===== src/rtl/ctrl_pkg.sv =====
// Shared encodings for the multicycle ARM control unit: FSM states, datapath
// select codes, ALU operations and condition codes.
package ctrl_pkg;

   typedef enum logic [3:0] {
      S_FETCH  = 4'd0,
      S_DECODE = 4'd1,
      S_MEMADR = 4'd2,
      S_MEMRD  = 4'd3,
      S_MEMWB  = 4'd4,
      S_MEMWR  = 4'd5,
      S_EXECR  = 4'd6,
      S_EXECI  = 4'd7,
      S_ALUWB  = 4'd8,
      S_BRANCH = 4'd9,
      S_MULEX  = 4'd10,
      S_MULWB  = 4'd11
   } state_t;

   localparam logic [2:0] ALU_ADD   = 3'b000;
   localparam logic [2:0] ALU_SUB   = 3'b001;
   localparam logic [2:0] ALU_AND   = 3'b010;
   localparam logic [2:0] ALU_ORR   = 3'b011;
   localparam logic [2:0] ALU_MUL   = 3'b100;
   localparam logic [2:0] ALU_UMULL = 3'b101;
   localparam logic [2:0] ALU_SMULL = 3'b110;

   localparam logic [1:0] RES_ALUOUT    = 2'b00;
   localparam logic [1:0] RES_DATA      = 2'b01;
   localparam logic [1:0] RES_ALURESULT = 2'b10;

   localparam logic [1:0] SRCA_REG = 2'b00;
   localparam logic [1:0] SRCA_PC  = 2'b01;

   localparam logic [1:0] SRCB_REG  = 2'b00;
   localparam logic [1:0] SRCB_IMM  = 2'b01;
   localparam logic [1:0] SRCB_FOUR = 2'b10;

   localparam logic [1:0] IMM_8   = 2'b00;
   localparam logic [1:0] IMM_12  = 2'b01;
   localparam logic [1:0] IMM_BR  = 2'b10;

   localparam logic [3:0] COND_EQ = 4'b0000;
   localparam logic [3:0] COND_NE = 4'b0001;
   localparam logic [3:0] COND_CS = 4'b0010;
   localparam logic [3:0] COND_CC = 4'b0011;
   localparam logic [3:0] COND_MI = 4'b0100;
   localparam logic [3:0] COND_PL = 4'b0101;
   localparam logic [3:0] COND_VS = 4'b0110;
   localparam logic [3:0] COND_VC = 4'b0111;
   localparam logic [3:0] COND_HI = 4'b1000;
   localparam logic [3:0] COND_LS = 4'b1001;
   localparam logic [3:0] COND_GE = 4'b1010;
   localparam logic [3:0] COND_LT = 4'b1011;
   localparam logic [3:0] COND_GT = 4'b1100;
   localparam logic [3:0] COND_LE = 4'b1101;
   localparam logic [3:0] COND_AL = 4'b1110;

   // nzcv ordered {N,Z,C,V}; 1111 never executes
   function automatic logic cond_holds(input logic [3:0] cond, input logic [3:0] nzcv);
      logic n, z, c, v, res;
      {n, z, c, v} = nzcv;
      case (cond)
         COND_EQ: res = z;
         COND_NE: res = ~z;
         COND_CS: res = c;
         COND_CC: res = ~c;
         COND_MI: res = n;
         COND_PL: res = ~n;
         COND_VS: res = v;
         COND_VC: res = ~v;
         COND_HI: res = c & ~z;
         COND_LS: res = ~c | z;
         COND_GE: res = (n == v);
         COND_LT: res = (n != v);
         COND_GT: res = ~z & (n == v);
         COND_LE: res = z | (n != v);
         COND_AL: res = 1'b1;
         default: res = 1'b0;
      endcase
      return res;
   endfunction

endpackage


===== src/rtl/mc_controller_if.sv =====
// Controller <-> datapath bundle: instruction/flags in, selects and enables out.
// master = control unit side, slave = datapath side.
interface mc_controller_if;
   logic [31:0] Instr;
   logic [3:0]  ALUFlags;
   logic        PCWrite;
   logic        MemWrite;
   logic        RegWrite;
   logic        IRWrite;
   logic        AdrSrc;
   logic [1:0]  RegSrc;
   logic [1:0]  ALUSrcA;
   logic [1:0]  ALUSrcB;
   logic [1:0]  ResultSrc;
   logic [1:0]  ImmSrc;
   logic [2:0]  ALUControl;
   logic        RegSrc64b;
   logic        Sel64b;

   modport master (
      input  Instr, ALUFlags,
      output PCWrite, MemWrite, RegWrite, IRWrite, AdrSrc, RegSrc,
             ALUSrcA, ALUSrcB, ResultSrc, ImmSrc, ALUControl, RegSrc64b, Sel64b
   );

   modport slave (
      output Instr, ALUFlags,
      input  PCWrite, MemWrite, RegWrite, IRWrite, AdrSrc, RegSrc,
             ALUSrcA, ALUSrcB, ResultSrc, ImmSrc, ALUControl, RegSrc64b, Sel64b
   );
endinterface


===== src/rtl/condlogic.sv =====
// NZCV flags register and condition evaluation. Flag writes are requested by
// the FSM and only land when the instruction's condition holds.
module condlogic (
   input  logic       clk,
   input  logic       reset,
   input  logic [3:0] cond_i,
   input  logic [3:0] alu_flags_i,
   input  logic       flag_wr_nz_i,
   input  logic       flag_wr_cv_i,
   output logic       cond_ex_o
);
   import ctrl_pkg::*;

   logic [3:0] flags_q;
   logic [3:0] flags_d;

   assign cond_ex_o = cond_holds(cond_i, flags_q);

   always_comb begin
      flags_d = flags_q;
      if (cond_ex_o && flag_wr_nz_i) flags_d[3:2] = alu_flags_i[3:2];
      if (cond_ex_o && flag_wr_cv_i) flags_d[1:0] = alu_flags_i[1:0];
   end

   always_ff @(posedge clk or negedge reset) begin
      if (!reset) flags_q <= 4'b0000;
      else        flags_q <= flags_d;
   end

endmodule


===== src/rtl/mc_controller.sv =====
// Multicycle ARM control unit with 32/64-bit multiply. Define MULL_EN to
// enable UMULL/SMULL; otherwise long-multiply encodings decode as undefined.
//
// state  | meaning
// FETCH  | load IR, PC <= PC+4
// DECODE | read registers, classify instruction
// MEMADR | compute load/store address
// MEMRD  | read memory at computed address
// MEMWB  | write loaded data to register file
// MEMWR  | write register to memory
// EXECR  | data-processing, register operand
// EXECI  | data-processing, immediate operand
// ALUWB  | write ALU result (to PC when Rd is R15)
// BRANCH | PC <= PC+8+offset if condition holds
// MULEX  | multiply with remapped register fields
// MULWB  | write 32-bit product or 64-bit {RdHi,RdLo}
module mc_controller (
   input logic            clk,
   input logic            reset,
   mc_controller_if.master bus
);
   import ctrl_pkg::*;

   logic [1:0] op;
   logic [5:0] funct;
   logic [3:0] rd;
   logic [3:0] cond;
   logic       is_mul;
   logic       mul_ok;
   logic [2:0] dp_alu_ctl;
   logic [2:0] mul_alu_ctl;
   logic       cond_ex;
   logic       flag_wr_nz;
   logic       flag_wr_cv;
   logic       unused_instr;

   state_t     state_q, state_d;
   logic       pc_wr_fetch_q;
   logic       pc_wr_cond_q;
   logic       ir_write_q;
   logic       reg_write_q;
   logic       mem_write_q;
   logic       adr_src_q;
   logic [1:0] alu_src_a_q;
   logic [1:0] alu_src_b_q;
   logic [1:0] result_src_q;
   logic [2:0] alu_ctl_q;
   logic       reg_src_64b_q;

   assign op    = bus.Instr[27:26];
   assign funct = bus.Instr[25:20];
   assign rd    = bus.Instr[15:12];
   assign cond  = bus.Instr[31:28];

   assign unused_instr = ^{bus.Instr[19:16], bus.Instr[11:8], bus.Instr[3:0]};

   assign is_mul = (op == 2'b00) && (bus.Instr[25:24] == 2'b00) && (bus.Instr[7:4] == 4'b1001);

`ifdef MULL_EN
   logic sel_64b_q;
   assign mul_ok      = is_mul;
   assign mul_alu_ctl = bus.Instr[23] ? (bus.Instr[22] ? ALU_SMULL : ALU_UMULL) : ALU_MUL;
   assign bus.Sel64b  = sel_64b_q;
`else
   assign mul_ok      = is_mul & ~bus.Instr[23];
   assign mul_alu_ctl = ALU_MUL;
   assign bus.Sel64b  = 1'b0;
`endif

   always_comb begin
      case (funct[4:1])
         4'b0100: dp_alu_ctl = ALU_ADD;
         4'b0010: dp_alu_ctl = ALU_SUB;
         4'b0000: dp_alu_ctl = ALU_AND;
         4'b1100: dp_alu_ctl = ALU_ORR;
         default: dp_alu_ctl = ALU_ADD;
      endcase
   end

   always_comb begin
      case (op)
         2'b00:   bus.ImmSrc = IMM_8;
         2'b01:   bus.ImmSrc = IMM_12;
         2'b10:   bus.ImmSrc = IMM_BR;
         default: bus.ImmSrc = IMM_8;
      endcase
      case (op)
         2'b01:   bus.RegSrc = 2'b10;
         2'b10:   bus.RegSrc = 2'b01;
         default: bus.RegSrc = 2'b00;
      endcase
   end

   always_comb begin
      state_d = state_q;
      case (state_q)
         S_FETCH:  state_d = S_DECODE;
         S_DECODE: begin
            if (is_mul)           state_d = mul_ok ? S_MULEX : S_FETCH;
            else if (op == 2'b00) state_d = funct[5] ? S_EXECI : S_EXECR;
            else if (op == 2'b01) state_d = S_MEMADR;
            else if (op == 2'b10) state_d = S_BRANCH;
            else                  state_d = S_FETCH;
         end
         S_MEMADR: state_d = funct[0] ? S_MEMRD : S_MEMWR;
         S_MEMRD:  state_d = S_MEMWB;
         S_EXECR:  state_d = S_ALUWB;
         S_EXECI:  state_d = S_ALUWB;
         S_MULEX:  state_d = S_MULWB;
         default:  state_d = S_FETCH;
      endcase
   end

   // Outputs are registered from the next state; only CondEx gating is combinational.
   always_ff @(posedge clk or negedge reset) begin
      if (!reset) begin
         state_q       <= S_FETCH;
         pc_wr_fetch_q <= 1'b1;
         ir_write_q    <= 1'b1;
         pc_wr_cond_q  <= 1'b0;
         reg_write_q   <= 1'b0;
         mem_write_q   <= 1'b0;
         adr_src_q     <= 1'b0;
         alu_src_a_q   <= SRCA_PC;
         alu_src_b_q   <= SRCB_FOUR;
         result_src_q  <= RES_ALURESULT;
         alu_ctl_q     <= ALU_ADD;
         reg_src_64b_q <= 1'b0;
`ifdef MULL_EN
         sel_64b_q     <= 1'b0;
`endif
      end else begin
         state_q       <= state_d;
         pc_wr_fetch_q <= 1'b0;
         ir_write_q    <= 1'b0;
         pc_wr_cond_q  <= 1'b0;
         reg_write_q   <= 1'b0;
         mem_write_q   <= 1'b0;
         adr_src_q     <= 1'b0;
         alu_src_a_q   <= SRCA_REG;
         alu_src_b_q   <= SRCB_REG;
         result_src_q  <= RES_ALUOUT;
         alu_ctl_q     <= ALU_ADD;
         reg_src_64b_q <= 1'b0;
`ifdef MULL_EN
         sel_64b_q     <= 1'b0;
`endif
         case (state_d)
            S_FETCH: begin
               pc_wr_fetch_q <= 1'b1;
               ir_write_q    <= 1'b1;
               alu_src_a_q   <= SRCA_PC;
               alu_src_b_q   <= SRCB_FOUR;
               result_src_q  <= RES_ALURESULT;
            end
            S_DECODE: begin
               alu_src_a_q  <= SRCA_PC;
               alu_src_b_q  <= SRCB_FOUR;
               result_src_q <= RES_ALURESULT;
            end
            S_MEMADR: alu_src_b_q <= SRCB_IMM;
            S_MEMRD:  adr_src_q   <= 1'b1;
            S_MEMWB: begin
               result_src_q <= RES_DATA;
               reg_write_q  <= 1'b1;
            end
            S_MEMWR: begin
               adr_src_q   <= 1'b1;
               mem_write_q <= 1'b1;
            end
            S_EXECR: alu_ctl_q <= dp_alu_ctl;
            S_EXECI: begin
               alu_src_b_q <= SRCB_IMM;
               alu_ctl_q   <= dp_alu_ctl;
            end
            S_ALUWB: begin
               reg_write_q  <= 1'b1;
               pc_wr_cond_q <= (rd == 4'd15);
            end
            S_BRANCH: begin
               alu_src_b_q  <= SRCB_IMM;
               result_src_q <= RES_ALURESULT;
               pc_wr_cond_q <= 1'b1;
            end
            S_MULEX: begin
               reg_src_64b_q <= 1'b1;
               alu_ctl_q     <= mul_alu_ctl;
            end
            S_MULWB: begin
               reg_src_64b_q <= 1'b1;
               reg_write_q   <= 1'b1;
`ifdef MULL_EN
               sel_64b_q     <= bus.Instr[23];
`endif
            end
            default: ;
         endcase
      end
   end

   assign flag_wr_nz = ((state_q == S_EXECR) || (state_q == S_EXECI) || (state_q == S_MULEX))
                       && funct[0];
   assign flag_wr_cv = flag_wr_nz && ((alu_ctl_q == ALU_ADD) || (alu_ctl_q == ALU_SUB));

   condlogic u_cond (
      .clk          (clk),
      .reset        (reset),
      .cond_i       (cond),
      .alu_flags_i  (bus.ALUFlags),
      .flag_wr_nz_i (flag_wr_nz),
      .flag_wr_cv_i (flag_wr_cv),
      .cond_ex_o    (cond_ex)
   );

   // Enables are held off combinationally while reset is low so nothing is written.
   assign bus.PCWrite    = reset & (pc_wr_fetch_q | (pc_wr_cond_q & cond_ex));
   assign bus.IRWrite    = reset & ir_write_q;
   assign bus.RegWrite   = reset & reg_write_q & cond_ex;
   assign bus.MemWrite   = reset & mem_write_q & cond_ex;
   assign bus.AdrSrc     = adr_src_q;
   assign bus.ALUSrcA    = alu_src_a_q;
   assign bus.ALUSrcB    = alu_src_b_q;
   assign bus.ResultSrc  = result_src_q;
   assign bus.ALUControl = alu_ctl_q;
   assign bus.RegSrc64b  = reg_src_64b_q;

endmodule


===== src/flat_wrapper.sv =====
// flat-port wrapper written by rule: the top's interface ports become plain ports
module mc_controller_flat import ctrl_pkg::*;
  (clk, reset, bus_Instr, bus_ALUFlags, bus_PCWrite, bus_MemWrite, bus_RegWrite, bus_IRWrite, bus_AdrSrc, bus_RegSrc, bus_ALUSrcA, bus_ALUSrcB, bus_ResultSrc, bus_ImmSrc, bus_ALUControl, bus_RegSrc64b, bus_Sel64b);
  mc_controller_if bus_i ();
  input logic clk;
  input logic reset;
  input wire logic [$bits(bus_i.Instr)-1:0] bus_Instr;
  input wire logic [$bits(bus_i.ALUFlags)-1:0] bus_ALUFlags;
  output wire logic [$bits(bus_i.PCWrite)-1:0] bus_PCWrite;
  output wire logic [$bits(bus_i.MemWrite)-1:0] bus_MemWrite;
  output wire logic [$bits(bus_i.RegWrite)-1:0] bus_RegWrite;
  output wire logic [$bits(bus_i.IRWrite)-1:0] bus_IRWrite;
  output wire logic [$bits(bus_i.AdrSrc)-1:0] bus_AdrSrc;
  output wire logic [$bits(bus_i.RegSrc)-1:0] bus_RegSrc;
  output wire logic [$bits(bus_i.ALUSrcA)-1:0] bus_ALUSrcA;
  output wire logic [$bits(bus_i.ALUSrcB)-1:0] bus_ALUSrcB;
  output wire logic [$bits(bus_i.ResultSrc)-1:0] bus_ResultSrc;
  output wire logic [$bits(bus_i.ImmSrc)-1:0] bus_ImmSrc;
  output wire logic [$bits(bus_i.ALUControl)-1:0] bus_ALUControl;
  output wire logic [$bits(bus_i.RegSrc64b)-1:0] bus_RegSrc64b;
  output wire logic [$bits(bus_i.Sel64b)-1:0] bus_Sel64b;
  assign bus_i.Instr = bus_Instr;
  assign bus_i.ALUFlags = bus_ALUFlags;
  assign bus_PCWrite = bus_i.PCWrite;
  assign bus_MemWrite = bus_i.MemWrite;
  assign bus_RegWrite = bus_i.RegWrite;
  assign bus_IRWrite = bus_i.IRWrite;
  assign bus_AdrSrc = bus_i.AdrSrc;
  assign bus_RegSrc = bus_i.RegSrc;
  assign bus_ALUSrcA = bus_i.ALUSrcA;
  assign bus_ALUSrcB = bus_i.ALUSrcB;
  assign bus_ResultSrc = bus_i.ResultSrc;
  assign bus_ImmSrc = bus_i.ImmSrc;
  assign bus_ALUControl = bus_i.ALUControl;
  assign bus_RegSrc64b = bus_i.RegSrc64b;
  assign bus_Sel64b = bus_i.Sel64b;
  mc_controller u_core (.clk(clk), .reset(reset), .bus(bus_i));
endmodule

===== config.mk =====
export PLATFORM = asap7
export DESIGN_NAME = mc_controller_flat
export DESIGN_NICKNAME = d
export VERILOG_FILES = /design/src/rtl/ctrl_pkg.sv /design/src/rtl/mc_controller_if.sv /design/src/rtl/condlogic.sv /design/src/rtl/mc_controller.sv /design/src/flat_wrapper.sv
export SDC_FILE = /design/constraint.sdc
export NUM_CORES = 1
export LEC_CHECK = 0
export CAP_MARGIN = 20
export CORE_ASPECT_RATIO = 0.5
export CORE_MARGIN = 0.5
export CORE_UTILIZATION = 52
export CORNER = BC
export CTS_CLUSTER_DIAMETER = 25
export CTS_CLUSTER_SIZE = 16
export DETAILED_ROUTE_END_ITERATION = 10
export DONT_BUFFER_PORTS = 1
export PLACE_DENSITY = 0.82
export SYNTH_ARGS = -nofsm -noshare
export SYNTH_HDL_FRONTEND = slang
export SYNTH_SLANG_ARGS = --single-unit

===== constraint.sdc =====
# times in ps, capacitances in fF
create_clock -name clk -period 230 [get_ports clk]
set_input_delay 46 -clock clk [delete_from_list [all_inputs] [get_ports clk]]
set_output_delay 46 -clock clk [all_outputs]
set_load 0.5 [all_outputs]

## After elaboration in Yosys (flattened, before gate mapping)

Index checks and enable logic that the tools add are counted.
Widths: inputs -> output; s select.

| word-level totals | value |
|---|---|
| logic and storage cells | 117 |
| register bits | 22 |
| bits of input ports | 38 |
| output and inout bits | 20 |

| cells by class | value |
|---|---|
| bitwise logic cells | 18 |
| muxes and demuxes | 22 |
| reductions and logical operators | 24 |
| equal/unequal tests | 40 |

Operator list:

| cell | number |
|---|---|
| $eq 4x4->1 const B | 15 |
| $eq 4x3->1 const B | 10 |
| $eq 4x2->1 const B | 7 |
| $pmux 4 s6 | 1 |
| $mux 4 | 5 |
| $logic_not 4->1 | 4 |
| $pmux 2 s2 | 4 |
| $pmux 1 s15 | 1 |
| $eq 4x1->1 const B | 3 |
| $and 1x1->1 | 10 |
| $reduce_or 2->1 | 5 |
| $reduce_or 3->1 | 3 |
| $mux 1 | 7 |
| $logic_and 1x1->1 | 6 |
| $pmux 2 s3 | 1 |
| $pmux 3 s2 | 1 |
| $not 1->1 | 5 |
| $logic_not 2->1 | 2 |
| $eq 3x1->1 const B | 1 |
| $logic_not 3->1 | 1 |
| $logic_or 1x1->1 | 3 |
| $mux 3 | 1 |
| $or 1x1->1 | 3 |
| $eq 2x1->1 const B | 1 |
| 4 further kinds | 4 |

## Depth between registers and ports, before layout

Gate-level depths: netlist of the first run.

| depth | value |
|---|---|
| depth in word-level cells | 10 |
| gate-level depth with buffers | 7 |
| gate-level depth less buffers | 6 |

## Modules after synthesis

Synthesis of the first run repeated with hierarchy kept, for this count alone.

| second synthesis, totals | value |
|---|---|
| cell total of the unflattened synthesis | 174 |
| area total of the unflattened synthesis | 23.182 µm² |

By module, submodules not included:

| module | sequential area each (µm²) | area each (µm²) | times used | cells each |
|---|---|---|---|---|
| mc_controller | 6.444 | 14.070 | 1 | 104 |
| condlogic | 1.516 | 9.112 | 1 | 70 |

## Worst setup path before layout of the first run

OpenSTA, ideal clock, no wires.

| path | value |
|---|---|
| path type | register to output |
| start | reg u_core.u_cond.flags_q[3] |
| end | out bus_PCWrite |
| path slack | 2.2 ps |
| arrival time | 181.8 ps |
| cell stages (with the launch flop) | 7 |
| data required time | 184.0 ps |
| buffers on the path | 0 |
| cells stage by stage | DFFASRHQNx1 -> XNOR2x2 -> AO21x1 -> NAND3x1 -> AOI211x1 -> OR2x2 -> AO21x1 |

| on the way | value |
|---|---|
| longest elaborated chain between the ends | 6 |
| elaborated cells on any way between the ends | 9 |
| classes of those cells | eq/ne (2); mux (1); bitwise (6) |

RTL lines:

| item | line | RTL |
|---|---|---|
| start, declared | condlogic.sv:14 | `logic [3:0] flags_q;` |
| start signal, assigned | condlogic.sv:27 | `else flags_q <= flags_d;` |
| $ne 1x1->1 or $eq 1x1->1 (tied branches) | -- |  |
| $or 1x1->1 or $and 1x1->1 (tied branches) | ctrl_pkg.sv:77, ctrl_pkg.sv:76 |  |
| $pmux 1 s15 (*) | ctrl_pkg.sv:63 | `case (cond)` |
| $and 1x1->1 (*) | mc_controller.sv:216 | `assign bus.PCWrite = reset & (pc_wr_fetch_q \| (pc_wr_cond_q & cond_ex));` |
| $or 1x1->1 (*) | mc_controller.sv:216 |  |
| $and 1x1->1 (*) | mc_controller.sv:216 |  |
| end, declared | flat_wrapper.sv:9 | `output wire logic [$bits(bus_i.PCWrite)-1:0] bus_PCWrite;` |

Mark *: on every way between the ends. The rest lies on a longest branch, timed or not.

## Final worst setup path of the first run

| path | value |
|---|---|
| start | reg u_core.u_cond.flags_q[0] |
| end | out bus_PCWrite |

The elaborated chain is that of the path after synthesis.

==> results.toml, run 1 <==
[floorplan]
die_h_um = 5.24
die_w_um = 9.48
rows = 15
core_um2 = 34.1
die_area_um2 = 49.6
initial_core_util_pct = 54.7
ios = 58

[setup_path]
worst-endpoint-arrival_ps = 210
startpoint_type = "register"
cp-startpoint = "u_core.u_cond.flags_q[0]"
end_kind = "primary output"
worst-setup-path-type = "reg2out"
worstPathRequired_ps = 184
reg2reg_depth = 7
crit_fanout = 4
regToRegStartpoint = "u_core.u_cond.flags_q[0]"

[power_and_ir_drop]
p_per_area_nw_per_um2 = 27400
p_switching_uw = 216
ir_worst_vdd_uv = 5270
clockPowerShare_pct = 10.8
seqPwrFrac_pct = 38.7
p_leak_nw = 10.0
swShare_pct = 37.5
internal_power_uw = 359
p_comb_share_pct = 50.4

[route]
routed.top_layer = "M5"
first_pass_iters = 2
m2Wirelength_um = 90
post_drt_wl_per_cell_um = 1.39
drc_errors = 0
via_per_inst = 6.15
dr_wl_m4_um = 38
num_vias = 1254
antenna_left = 0
dr.first_iter.drc_count = 17
wl_um = 284
wl_m3_um = 141

[timing]
worst_slack_ps = -26.3
period_needed_ps = 256
hold_viol = 0
setup_viol = 3
rsz0062_at_grt = "yes"
fin_crit_sh_pct = 111
max_slew_margin_pct = 78.5
maxSlewViolCount = 0
whs_ps = 11.2
fin_skew_ps = 2.26
max_freq_mhz = 3900
worst_pin_slew_ps = 68.9

[yosys]
synth_top_flop_cell = "DFFASRHQNx1"
yosys.area.top_type = "DFFASRHQNx1"
synthCells = 147
synth-async-reset-ratio_pct = 100
ys_ff_latch = 21
avgSynthCellArea_um2 = 0.127
yosysUniqueCellTypes = 30
synthTopCellsByArea = "DFFASRHQNx1, INVx1, AND2x2, AND3x1, AOI21x1"
yosysSeqAreaShare_pct = 42.6
syn_area_um2 = 18.7
synth_top_area_share_pct = 42.6
synth_warnings = 1

[clock_network]
clockBufferDepth = 2
insertion_delay_ps = 34
h-tree-depth = 1
clk_pin_slew_ps = 24
cts-resized-gates = 0
root_buffer = "BUFx2"
cts_tree = "built"
cts_buffers = 3
numClockSinks = 21

[global_route]
grt_max_degree = 22
grt_overflow = 0
grt_pass1_vias = 1214
grt_pass1_wl_um = 476
grtUsageTotal_pct = 7.51

[finish]
fillers = 180
diodes = 0
mostFrequentLayoutCells = "INVx1, DFFASRHQNx1, TIEHIx1"
regArea_um2 = 7.96
nets = 213
drive_above_1_share_pct = 24.1
layout_commonest_cell = "INVx1"
area_growth_pct = 12.5
fin_cells = 204
multi_input_area_um2 = 8.57

[run_status]
status = "finished, violations left"
violations = "setup timing"

[placed_design]
gp_congestion = 0.530
dp_cells = 196
port_buffers = 0
hpwl_um = 238

[hold_path]
min_path_cells = 2
min_path_type = "in2reg"
min-delay-start = "bus_Instr[20]"

[job]
max-cap-violations = 0
==> metal layers <==
| layer | GRT usage, % | up-vias |
|---|---|---|
| M5 | 2.26 | 0 |
| M2 | 15.5 | 617 |
| M1 | - | 508 |
| M3 | 15.4 | 102 |
| M7 | 0 | - |
| M4 | 3.70 | 27 |
| M6 | 0 | 0 |
==> cells by family (layout without fill, tap and decap cells) <==
group / Yosys count / in the layout / share of synthesized area (%)
other: 2 / 23 / 0.468
XOR/XNOR: 3 / 3 / 2.58
AO/OA/AOI/OAI: 28 / 28 / 17.5
buffers and inverters: 43 / 49 / 11.0
AND/OR/NAND/NOR: 50 / 50 / 25.8
flip-flops: 21 / 21 / 42.6
==> flip-flops by register name, summed over array words and instances (netlist names) <==
| name | flops |
|---|---|
| u_core.reg_write_q | 1 |
| u_core.state_q | 4 |
| u_core.u_cond.flags_q | 4 |
| u_core.bus.ALUSrcA | 1 |
| u_core.pc_wr_cond_q | 1 |
| u_core.bus.ResultSrc | 2 |
| u_core.bus.AdrSrc | 1 |
| u_core.bus.ALUSrcB | 1 |
| u_core.ir_write_q | 1 |
| u_core.bus.RegSrc64b | 1 |
| u_core.mem_write_q | 1 |
| u_core.bus.ALUControl | 3 |
==> worst max-delay path, stage by stage (launching register included) <==
cell,delay [ps]
DFFASRHQNx1,54
BUFx3,18
NAND2x1,5
OA211x2,27
OR3x1,22
AO31x2,16
OR2x2,20
AO21x1,15
==> cells in the mapped netlist (3+ instances only) <==
cell type,n
INVx1,37
AND4x1,5
NAND2x1,5
OR3x1,3
AOI21x1,6
BUFx2,6
OA211x2,5
AND3x1,11
DFFASRHQNx1,21
OA21x2,4
AND2x2,11
AO21x1,5
OAI21x1,3
OR2x2,3
==> power by group through the flow <==
stage | Clock [mW] | Combinational [mW] | Sequential, mW
6_report | 0.0623 | 0.290 | 0.223
5_1_grt | 0.0669 | 0.304 | 0.226
4_1_cts | 0.0634 | 0.291 | 0.223
3_5_place_dp | 0 | 0.274 | 0.229
3_3_place_gp | 0 | 0.271 | 0.228
2_1_floorplan | 0 | 0.247 | 0.227
==> metrics by stage <==
stage | util (%) | setup slack, ps | setup TNS [ps] | cell area [µm²] | power (mW)
floorplan | - | 2.24 | 0 | 19.6 | 0.475
global placement | 59.7 | 9.78 | 0 | 20.4 | 0.500
detailed placement | 59.7 | 7.63 | 0 | 20.4 | 0.503
CTS | 61.6 | -27.3 | -79.6 | 21.0 | 0.577
global route | 61.6 | -32.0 | -93.3 | 21.0 | 0.597
finish | 61.6 | -26.3 | -75.9 | 21.0 | 0.575
==> path summary, 6_finish.rpt <==
kind                                            end  slack [ps]
min                              u_core.mem_write_q          11
min reg2reg                u_core.u_cond.flags_q[2]          52
max in group asynchronous         u_core.ir_write_q         176
max                                     bus_PCWrite         -26
max reg2reg                u_core.u_cond.flags_q[3]          30
min in group asynchronous      u_core.bus.RegSrc64b          18
==> cell type report <==
class                           instances  area share (%)
Clock buffer                            4            1.39
Inverter                               37            7.70
Multi-Input combinational cell         81            40.8
Sequential cell                        21            37.9
Tap cell                               30            4.16
Tie cell                               23            4.79
Timing Repair Buffer                    8            3.26
==> repair_timing <==
action                                  CTS  global route
hold buffers                              1             0
setup buffers                             3             0
endpoints found under the setup margin    3             3
gates cloned                              0             0
hold endpoints to repair                 21             0
pin swaps                                 4             0
No activity file was read; power rests on OpenSTA's default activity.
==> run 2, diff against run 1 <==
--- a/config.mk
+++ b/config.mk
@@ -6,15 +6,17 @@
 export NUM_CORES = 1
 export LEC_CHECK = 0
 export CAP_MARGIN = 20
+export CELL_PAD_IN_SITES_DETAIL_PLACEMENT = 2
+export CELL_PAD_IN_SITES_GLOBAL_PLACEMENT = 2
 export CORE_ASPECT_RATIO = 0.5
 export CORE_MARGIN = 0.5
-export CORE_UTILIZATION = 52
+export CORE_UTILIZATION = 33
 export CORNER = BC
 export CTS_CLUSTER_DIAMETER = 25
 export CTS_CLUSTER_SIZE = 16
 export DETAILED_ROUTE_END_ITERATION = 10
 export DONT_BUFFER_PORTS = 1
-export PLACE_DENSITY = 0.82
+export PLACE_DENSITY = 0.85
 export SYNTH_ARGS = -nofsm -noshare
 export SYNTH_HDL_FRONTEND = slang
 export SYNTH_SLANG_ARGS = --single-unit
==> run 2 against run 1 <==
  * The flow still finishes with violations (setup timing)
  * Clock skew up 1.7 ps
  * Power grew 1.9%
  * Sequential power barely moved
  * Sequential cell count is the same
  * Design area grew 1.9%
  * Final cell count is 4.9% higher
  * Fmax shrank 0.70%
  * Core utilization is 22 points lower
  * Critical path type unchanged
  * Critical endpoint is now bus_MemWrite
  * Largest cell class unchanged
  * Highest routed layer unchanged
==> results.toml, run 2 (synthesized netlist as in run 1, its figures left out) <==
[finish]
fin_cells = 214
fillers = 347
final_cell_area_um2 = 21.4
final_core_util_pct = 39.4
layout_commonest_cell = "INVx1"
mostFrequentLayoutCells = "INVx1, DFFASRHQNx1, TIEHIx1"
regArea_um2 = 7.96
area_growth_pct = 14.7
drive_above_1_share_pct = 25.0
diodes = 0
multi_input_area_um2 = 8.57
nets = 215

[setup_path]
worst-setup-path-type = "reg2out"
rrSetupSlack_ps = 18
end_kind = "primary output"
max_stage_delay_ps = 56
reg2reg_depth = 8
worst_r2r_endpoint = "u_core.u_cond.flags_q[2]"
regToRegStartpoint = "u_core.u_cond.flags_q[0]"
path_cells = "XOR2x2, AO21x1, AND4x1, AO31x2, OR2x2, AND3x1"
cp_slowest_cell = "DFFASRHQNx1"
worst-endpoint-arrival_ps = 212
startpoint_type = "register"
worstPathRequired_ps = 184
crit_fanout = 4

[placed_design]
placed_cell_area_um2 = 20.7
port_buffers = 0
place_ws_ps = 6.32
gp_congestion = 0.521
dp_cells = 205
hpwl_um = 287

[timing]
worst_pin_slew_ps = 68.8
maxSlewViolCount = 0
rsz0062_at_grt = "yes"
max_slew_margin_pct = 78.5
hold_viol = 0
fin_skew_ps = 3.95
setup_viol = 3
setup_tns_ps = -81.9
period_needed_ps = 258
max_freq_mhz = 3880
whs_ps = 11.7
fin_crit_sh_pct = 112
worst_slack_ps = -28.1

[clock_network]
cts-resized-gates = 0
clockBufferDepth = 2
cts_tree = "built"
root_buffer = "BUFx2"
insertion_delay_ps = 35
cts_buffers = 3
h-tree-depth = 1
clk_pin_slew_ps = 24
numClockSinks = 21

[route]
via_per_inst = 6.20
antenna_left = 0
num_vias = 1326
post_drt_wl_per_cell_um = 1.66
wl_um = 356
drc_errors = 0
dr.first_iter.drc_count = 22
first_pass_iters = 2

[global_route]
use_m3_pct = 12.4
grt_pass1_vias = 1351
m2_usage_pct = 12.5
grt_overflow = 0
grt_max_degree = 22
grt_util_m4_pct = 2.84
grtUsageTotal_pct = 6.06
grt_pass1_wl_um = 574
top_usage_layer = "M2"

[floorplan]
core_um2 = 54.3
die_w_um = 11.6
rows = 19
die_area_um2 = 73.6
die_h_um = 6.32
ios = 58
initial_core_util_pct = 34.4

[power_and_ir_drop]
p_leak_nw = 10.2
fin_total_pwr_uw = 586
internal_power_uw = 362
p_comb_share_pct = 51.0
seqPwrFrac_pct = 38.1
clockPowerShare_pct = 11.0
swShare_pct = 38.2
p_switching_uw = 224
p_per_area_nw_per_um2 = 27300
ir_worst_vdd_uv = 6020

[hold_path]
hold_path_end = "u_core.mem_write_q"
min-delay-start = "bus_Instr[20]"
min_path_cells = 2
min_path_type = "in2reg"

[job]
max-cap-violations = 0

[run_status]
violations = "setup timing"
status = "finished, violations left"
==> run 2: changes by cell type in the layout (fill, tap and decap cells not counted), sizes merged <==
cell and delta:
BUF +2
==> run 2: critical path: cells and delay by family, from the launching register on <==
| kind | cells | cell delay (ps) |
|---|---|---|
| AO/OA/AOI/OAI | 2 | 33 |
| AND/OR/NAND/NOR | 3 | 59 |
| XOR/XNOR | 1 | 29 |
| flip-flops | 1 | 56 |
==> run 2: per-layer routing <==
metal	part of all wire, %	vias to the layer above	wire, µm
M1	-	512	-
M3	47	66	169
M7	0	-	0
M2	37	718	133
M6	0	0	0
M5	4.5	0	16
M4	10	30	36
==> run 2: final cells by class <==
class / instances / share of cell area, %
multi-input cells: 81 / 40.0
flip-flops and latches: 21 / 37.2
inverters: 37 / 7.56
well taps: 38 / 5.17
tie cells: 23 / 4.70
repair buffers: 10 / 4.02
clock buffers: 4 / 1.36
==> run 2: power by group through the flow <==
stage / combinational (mW) / sequential, mW / clock [mW]
2_1_floorplan: 0.247 / 0.227 / 0
3_3_place_gp: 0.281 / 0.227 / 0
3_5_place_dp: 0.287 / 0.228 / 0
4_1_cts: 0.296 / 0.224 / 0.0650
5_1_grt: 0.315 / 0.226 / 0.0685
6_report: 0.299 / 0.223 / 0.0642
==> run 2: worst max-delay path by stage <==
stage	from	end	cells past startpoint
after floorplan	u_core.u_cond.flags_q[3]	bus_PCWrite	6
after global placement	u_core.u_cond.flags_q[0]	bus_PCWrite	6
after global routing	u_core.u_cond.flags_q[0]	bus_MemWrite	6
after CTS	u_core.u_cond.flags_q[0]	bus_MemWrite	6
after detailed placement	u_core.u_cond.flags_q[0]	bus_PCWrite	6
final	u_core.u_cond.flags_q[0]	bus_MemWrite	6
==> run 2: what timing repair did <==
item	CTS	global route
setup endpoints to repair	3	3
endpoints found under the hold margin	21	0
setup buffers	3	1
cloned	0	0
pin swaps	6	5
hold buffers	1	0
